$ cat src/rtl/trace_store_ctrl.sv
// Trace/stream buffer controller answering the tracer's store/load handshake.
// Optional stream-mode FIFO is compiled in when TRB_STREAM_EN is defined.
module trace_store_ctrl #(
  parameter int unsigned TRB_WIDTH = 32,
  parameter int unsigned TRB_DEPTH = 64,
  localparam int unsigned AW = $clog2(TRB_DEPTH)
) (
  input  logic                 FPGA_CLK_I,
  input  logic                 RST_I,
  input  logic                 EN_I,
  input  logic                 MODE_I,
  input  logic [AW-1:0]        TRG_DELAY_I,
  input  logic                 TRG_EVENT_I,
  input  logic                 STORE_I,
  input  logic [TRB_WIDTH-1:0] DATA_I,
  input  logic                 LOAD_I,
  output logic [TRB_WIDTH-1:0] DATA_O,
  output logic                 LOAD_O,
  output logic                 TRG_EVENT_O,
  output logic                 DONE_O,
  output logic                 WRAP_O,
  output logic [AW-1:0]        TRG_ADDR_O,
  output logic [AW-1:0]        WR_PTR_O,
  input  logic                 HOST_WE_I,
  input  logic [TRB_WIDTH-1:0] HOST_WDATA_I,
  output logic                 HOST_FULL_O,
  input  logic                 HOST_RE_I,
  input  logic [AW-1:0]        HOST_ADDR_I,
  output logic [TRB_WIDTH-1:0] HOST_RDATA_O
);

  typedef enum logic [2:0] {StIdle, StArmed, StPost, StDone, StStream} state_e;

  state_e               state_q, state_d;
  logic [AW-1:0]        wr_ptr_q, wr_ptr_d;
  logic [AW-1:0]        cnt_q, cnt_d;
  logic [AW-1:0]        trg_addr_q, trg_addr_d;
  logic                 wrap_q, wrap_d;
  logic                 done_q, done_d;

  logic [TRB_WIDTH-1:0] mem [TRB_DEPTH];
  logic                 mem_we;
  logic [TRB_WIDTH-1:0] mem_wdata;
  logic [AW-1:0]        mem_raddr;
  logic                 load_req;
  logic                 host_rd_ok;

  logic [TRB_WIDTH-1:0] data_q;
  logic                 load_q;
  logic [TRB_WIDTH-1:0] host_rdata_q;

`ifdef TRB_STREAM_EN
  localparam logic [AW:0] CntFull = (AW+1)'(TRB_DEPTH);

  logic [AW:0]   fifo_cnt_q, fifo_cnt_d;
  logic [AW-1:0] rd_ptr_q, rd_ptr_d;
  logic          pending_q, pending_d;
  logic          push_ok, pop_ok;

  assign HOST_FULL_O = (fifo_cnt_q == CntFull);
`else
  logic unused_host;
  assign unused_host = ^{HOST_WE_I, HOST_WDATA_I};
  assign HOST_FULL_O = 1'b0;
`endif

  assign host_rd_ok = (state_q == StIdle) || (state_q == StDone);

  always_comb begin
    state_d    = state_q;
    wr_ptr_d   = wr_ptr_q;
    cnt_d      = cnt_q;
    trg_addr_d = trg_addr_q;
    wrap_d     = wrap_q;
    done_d     = done_q;
    mem_we     = 1'b0;
    mem_wdata  = DATA_I;
    load_req   = 1'b0;
    // Host reads and tracer loads never overlap in state, so they share one read port.
    mem_raddr  = host_rd_ok ? HOST_ADDR_I : wr_ptr_q;
`ifdef TRB_STREAM_EN
    fifo_cnt_d = fifo_cnt_q;
    rd_ptr_d   = rd_ptr_q;
    pending_d  = pending_q;
    push_ok    = 1'b0;
    pop_ok     = 1'b0;
`endif

    if (!EN_I) begin
      state_d = StIdle;
      done_d  = 1'b0;
    end else begin
      unique case (state_q)
        StIdle: begin
          if (!MODE_I) begin
            state_d    = StArmed;
            wr_ptr_d   = '0;
            wrap_d     = 1'b0;
            done_d     = 1'b0;
            trg_addr_d = '0;
`ifdef TRB_STREAM_EN
            rd_ptr_d   = '0;
          end else begin
            state_d    = StStream;
            wr_ptr_d   = '0;
            rd_ptr_d   = '0;
            fifo_cnt_d = '0;
            pending_d  = 1'b0;
`endif
          end
        end

        StArmed, StPost: begin
          if (STORE_I) begin
            mem_we   = 1'b1;
            wr_ptr_d = wr_ptr_q + 1'b1;
            if (wr_ptr_q == '1) wrap_d = 1'b1;
          end
          // Reading the slot about to be overwritten yields the oldest word.
          load_req = LOAD_I;
          if (state_q == StArmed) begin
            if (TRG_EVENT_I) begin
              trg_addr_d = wr_ptr_d;
              cnt_d      = TRG_DELAY_I;
              state_d    = StPost;
            end
          end else if (STORE_I) begin
            if (cnt_q == '0) begin
              state_d = StDone;
              done_d  = 1'b1;
            end else begin
              cnt_d = cnt_q - 1'b1;
            end
          end
        end

        StDone: ;

`ifdef TRB_STREAM_EN
        StStream: begin
          push_ok = HOST_WE_I && (fifo_cnt_q != CntFull);
          pop_ok  = (LOAD_I || pending_q) && (fifo_cnt_q != '0);
          if (push_ok) begin
            mem_we    = 1'b1;
            mem_wdata = HOST_WDATA_I;
            wr_ptr_d  = wr_ptr_q + 1'b1;
          end
          if (pop_ok) begin
            load_req  = 1'b1;
            mem_raddr = rd_ptr_q;
            rd_ptr_d  = rd_ptr_q + 1'b1;
            pending_d = 1'b0;
          end else if (LOAD_I) begin
            pending_d = 1'b1;
          end
          unique case ({push_ok, pop_ok})
            2'b10:   fifo_cnt_d = fifo_cnt_q + 1'b1;
            2'b01:   fifo_cnt_d = fifo_cnt_q - 1'b1;
            default: ;
          endcase
        end
`endif

        default: state_d = StIdle;
      endcase
    end
  end

  always_ff @(posedge FPGA_CLK_I) begin
    if (RST_I) begin
      state_q      <= StIdle;
      wr_ptr_q     <= '0;
      cnt_q        <= '0;
      trg_addr_q   <= '0;
      wrap_q       <= 1'b0;
      done_q       <= 1'b0;
      data_q       <= '0;
      load_q       <= 1'b0;
      host_rdata_q <= '0;
`ifdef TRB_STREAM_EN
      fifo_cnt_q   <= '0;
      rd_ptr_q     <= '0;
      pending_q    <= 1'b0;
`endif
    end else begin
      state_q    <= state_d;
      wr_ptr_q   <= wr_ptr_d;
      cnt_q      <= cnt_d;
      trg_addr_q <= trg_addr_d;
      wrap_q     <= wrap_d;
      done_q     <= done_d;
      load_q     <= load_req;
      if (load_req) data_q <= mem[mem_raddr];
      if (HOST_RE_I) host_rdata_q <= host_rd_ok ? mem[mem_raddr] : '0;
`ifdef TRB_STREAM_EN
      fifo_cnt_q <= fifo_cnt_d;
      rd_ptr_q   <= rd_ptr_d;
      pending_q  <= pending_d;
`endif
    end
  end

  // Storage is deliberately left out of reset so a capture survives RST_I.
  always_ff @(posedge FPGA_CLK_I) begin
    if (mem_we) mem[wr_ptr_q] <= mem_wdata;
  end

  assign DATA_O       = data_q;
  assign LOAD_O       = load_q;
  assign TRG_EVENT_O  = done_q;
  assign DONE_O       = done_q;
  assign WRAP_O       = wrap_q;
  assign TRG_ADDR_O   = trg_addr_q;
  assign WR_PTR_O     = wr_ptr_q;
  assign HOST_RDATA_O = host_rdata_q;

endmodule

$ cat config.mk
export PLATFORM = ihp-sg13g2
export DESIGN_NAME = trace_store_ctrl
export DESIGN_NICKNAME = d
export VERILOG_FILES = /design/src/rtl/trace_store_ctrl.sv
export SDC_FILE = /design/constraint.sdc
export NUM_CORES = 2
export LEC_CHECK = 0
export ABC_CLOCK_PERIOD_IN_PS = 1700
export BUFFER_PORTS_ARGS = -buffer_cell sg13g2_buf_2
export CAP_MARGIN = 15
export CORE_MARGIN = 30
export CORE_UTILIZATION = 50
export DETAILED_ROUTE_END_ITERATION = 6
export GPL_TIMING_DRIVEN = 0
export PLACE_DENSITY_LB_ADDON = 0.1
export SYNTH_ARGS = -nofsm -noshare
export SYNTH_HDL_FRONTEND = slang
export SYNTH_SLANG_ARGS = --single-unit
$ cat constraint.sdc
create_clock -name FPGA_CLK_I -period 1.7 [get_ports FPGA_CLK_I]
set_input_delay 0.17 -clock FPGA_CLK_I [delete_from_list [all_inputs] [get_ports FPGA_CLK_I]]
set_output_delay 0.17 -clock FPGA_CLK_I [all_outputs]
set_load 0.02 [all_outputs]
==> impl_metrics.json <==
{
  "min_to": "mem[3][22]$_DFFE_PP_",
  "hp-class": "in -> reg",
  "grt_usage_pct": 21.0,
  "wl_per_cell_um": 66.9,
  "wirelength_um": 755000,
  "drv_fanout": 10,
  "fin_tns_setup_ps": -1208360,
  "clk_latency_ps": 480,
  "avgSynthCellArea_um2": 24.2,
  "r2r_cells": 18,
  "cp_slowest_cell": "nand4_1",
  "crit_path_max_incr_delay_ps": 610,
  "tap_cells": 0,
  "drt_iter0_drc": 9746,
  "leakage_uw": 10.3,
  "top_level_ports": 166,
  "slew_headroom_pct": 72.0,
  "fin_util_pct": 64.1,
  "vias": 80300,
  "row_count": 161,
  "dr.pass1.iters": 5,
  "rsz0062_at_grt": "yes",
  "worstPathCellList": "xnor2_1, buf_8, mux2_2, buf_16, buf_16, buf_16, buf_16, buf_16, buf_16, buf_16, buf_16, buf_2, mux2_1, a22oi_1, nand4_1, nor3_2, buf_2, a21oi_2",
  "p_per_area_mw_per_mm2": 542,
  "fin_area_mm2": 0.238,
  "violations": "fanout limit, setup timing",
  "yosysTopAreaCellShare_pct": 56.4,
  "path_class": "reg -> reg",
  "outcome": "complete, but fails checks",
  "grt_max_degree": 17,
  "syn_area_mm2": 0.186,
  "ys_seq_area_share_pct": 56.4,
  "grt_pass1_vias": 75400,
  "synth_top_area_cell": "dfrbpq_1",
  "synthFlopType": "dfrbpq_1",
  "area_growth_pct": 28.0,
  "root_buffer": "buf_16",
  "postRouteAntennaNets": 0,
  "worst_ep_required_time_ps": 2030,
  "crit_fanout": 8,
  "nets": 11300,
  "hpwl_um": 614000,
  "yosys-top-cells-count": "mux2_1, dfrbpq_1, nand2_1",
  "ys_types": 39,
  "setup_viol": 2113,
  "arrival_ps": 3410,
  "dpl_cell_area_mm2": 0.207,
  "cts.reportedPaths.clkPinSlew_ps": 30,
  "ys_seq_elements": 2135,
  "drv_slew": 0,
  "die_h_um": 669,
  "htree_levels": 6,
  "grt_first_pass_wirelength_um": 938000,
  "power_uw": 129000,
  "timing.fmax_mhz": 325,
  "layout_min_cycle_time_ps": 3080,
  "drc": 0,
  "vdd_drop_max_uv": 13000,
  "finalHoldViolations": 0,
  "setup_slack_ps": -1380,
  "drv_cap": 0,
  "post-place-cells": 10600,
  "cts_buffer_depth": 4,
  "fin_cells": 11300,
  "cts-buffers-inserted": 348,
  "cts.sinks": 2135,
  "crit_family": "buffers and inverters",
  "routabilityCongestion": 0.615,
  "cp-start-kind": "register",
  "core_area_mm2": 0.370,
  "place.port_buffers": 89,
  "synth.most_common_cell": "mux2_1",
  "syn_inst": 7662,
  "die-width_um": 669,
  "r2r-start": "state_q[0]$_SDFFE_PP0P_",
  "critPathMostFrequentCell": "buf_16",
  "die_area_mm2": 0.448,
  "antenna_found_initial": 53,
  "grt_overflow_total": 0,
  "cts_tree": "done",
  "skew_ps": 23.3,
  "worstHoldStart": "DATA_I[22]",
  "r2r_slack_ps": -1380,
  "endpoint_kind": "register",
  "hold_depth": 3,
  "finalCritPeriodShare_pct": 181,
  "start_util_pct": 50.1,
  "synthTopCellsByArea": "dfrbpq_1, mux2_1, mux4_1, nand2_1, buf_4",
  "viasPerCell": 7.13,
  "r2r_end": "DATA_O[24]$_SDFFE_PP0P_",
  "worstMarginPinSlew_ps": 702,
  "critPathBufInv": 11,
  "drive_gt1_share_pct": 14.1,
  "yosysWarnings": 1
}
## power breakdown
group	internal, uW	switching [uW]
Sequential	68500	134
Clock	32600	17000
Combinational	3930	6480
Total	105000	23700
## flip-flops by register name, summed over array words and instances, names as in the netlist
register and cells:
LOAD_O 1, WRAP_O 1, state_q 2, DONE_O 1
cnt_q 6, mem 2048, TRG_ADDR_O 6, DATA_O 32
HOST_RDATA_O 32, WR_PTR_O 6
## cells by family (layout without fill, tap and decap cells)
family,count (synthesis),in the layout,synth area share [%]
xor+xnor,8,8,0.0626
flops,2135,2135,56.4
mux,2686,2686,28.3
buf+inv,950,2393,6.13
simple gates,1387,1387,6.45
other cells,2,2171,0.00782
compound gates,494,494,2.66
## through the flow
step,hold slack (ps),setup WS [ps]
2_1_floorplan,279,-25.9
3_3_place_gp,270,-1870
3_5_place_dp,275,-3960
4_1_cts,3.15,-1350
5_1_grt,16.3,-1410
6_report,188,-1380
## worst register-to-register path, delay by kind of cell (launching register included)
family	cells	stage delay (ps)
flops	1	210
buf+inv	11	1120
compound gates	2	310
simple gates	2	790
mux	2	360
xor+xnor	1	150
## worst max path at each step
stage                                    endpoint                     from  slack [ps]  cells past startpoint
after CTS                 DATA_O[28]$_SDFFE_PP0P_  state_q[1]$_SDFFE_PP0P_       -1350                     18
after global placement    DATA_O[18]$_SDFFE_PP0P_  state_q[1]$_SDFFE_PP0P_       -1870                     12
final                     DATA_O[24]$_SDFFE_PP0P_  state_q[0]$_SDFFE_PP0P_       -1380                     18
after global routing      DATA_O[24]$_SDFFE_PP0P_  state_q[0]$_SDFFE_PP0P_       -1410                     17
after floorplan           DATA_O[30]$_SDFFE_PP0P_  state_q[1]$_SDFFE_PP0P_         -30                     13
after detailed placement  DATA_O[18]$_SDFFE_PP0P_  state_q[1]$_SDFFE_PP0P_       -3960                     18
## final cells by class
class / instances / area, um^2
antenna: 35 / 191
buffer: 870 / 13700
clock buffer: 381 / 17300
clock inverter: 1 / 5.44
fill: 16600 / 133000
inverter: 68 / 381
multi-input combinational: 4575 / 70100
sequential: 2135 / 105000
tie: 2136 / 15500
timing repair buffer: 1073 / 15800
## metal layers
layer	part of all wire (%)	track usage (%)	wire length, um	up-vias
Metal1	-	-	-	34300
Metal2	39	41.6	292000	39500
Metal4	12	6.15	94300	825
Metal5	3.6	2.17	26900	-
Metal3	45	35.1	341000	5649
## placed cells by master (no fill, tap or decap), types with 197 or more instances in the layout
master	Yosys	layout
buf_1	332	844
buf_2	168	299
nand2_1	501	490
buf_8	120	303
buf_4	248	255
dfrbpq_1	2135	2133
a22oi_1	197	197
o21ai_1	202	202
mux2_1	2493	2483
tiehi	1	2135
buf_16	14	582
nand3_1	261	261
## what timing repair did
action                     in CTS  in global routing
setup buffers                 193                 49
hold endpoints to repair       75                  1
gates resized for setup      1050                186
setup endpoints to repair    2126               2127
hold buffers                   40                  1
pin swaps                     181                 91
(Power assumes the default switching activity.)
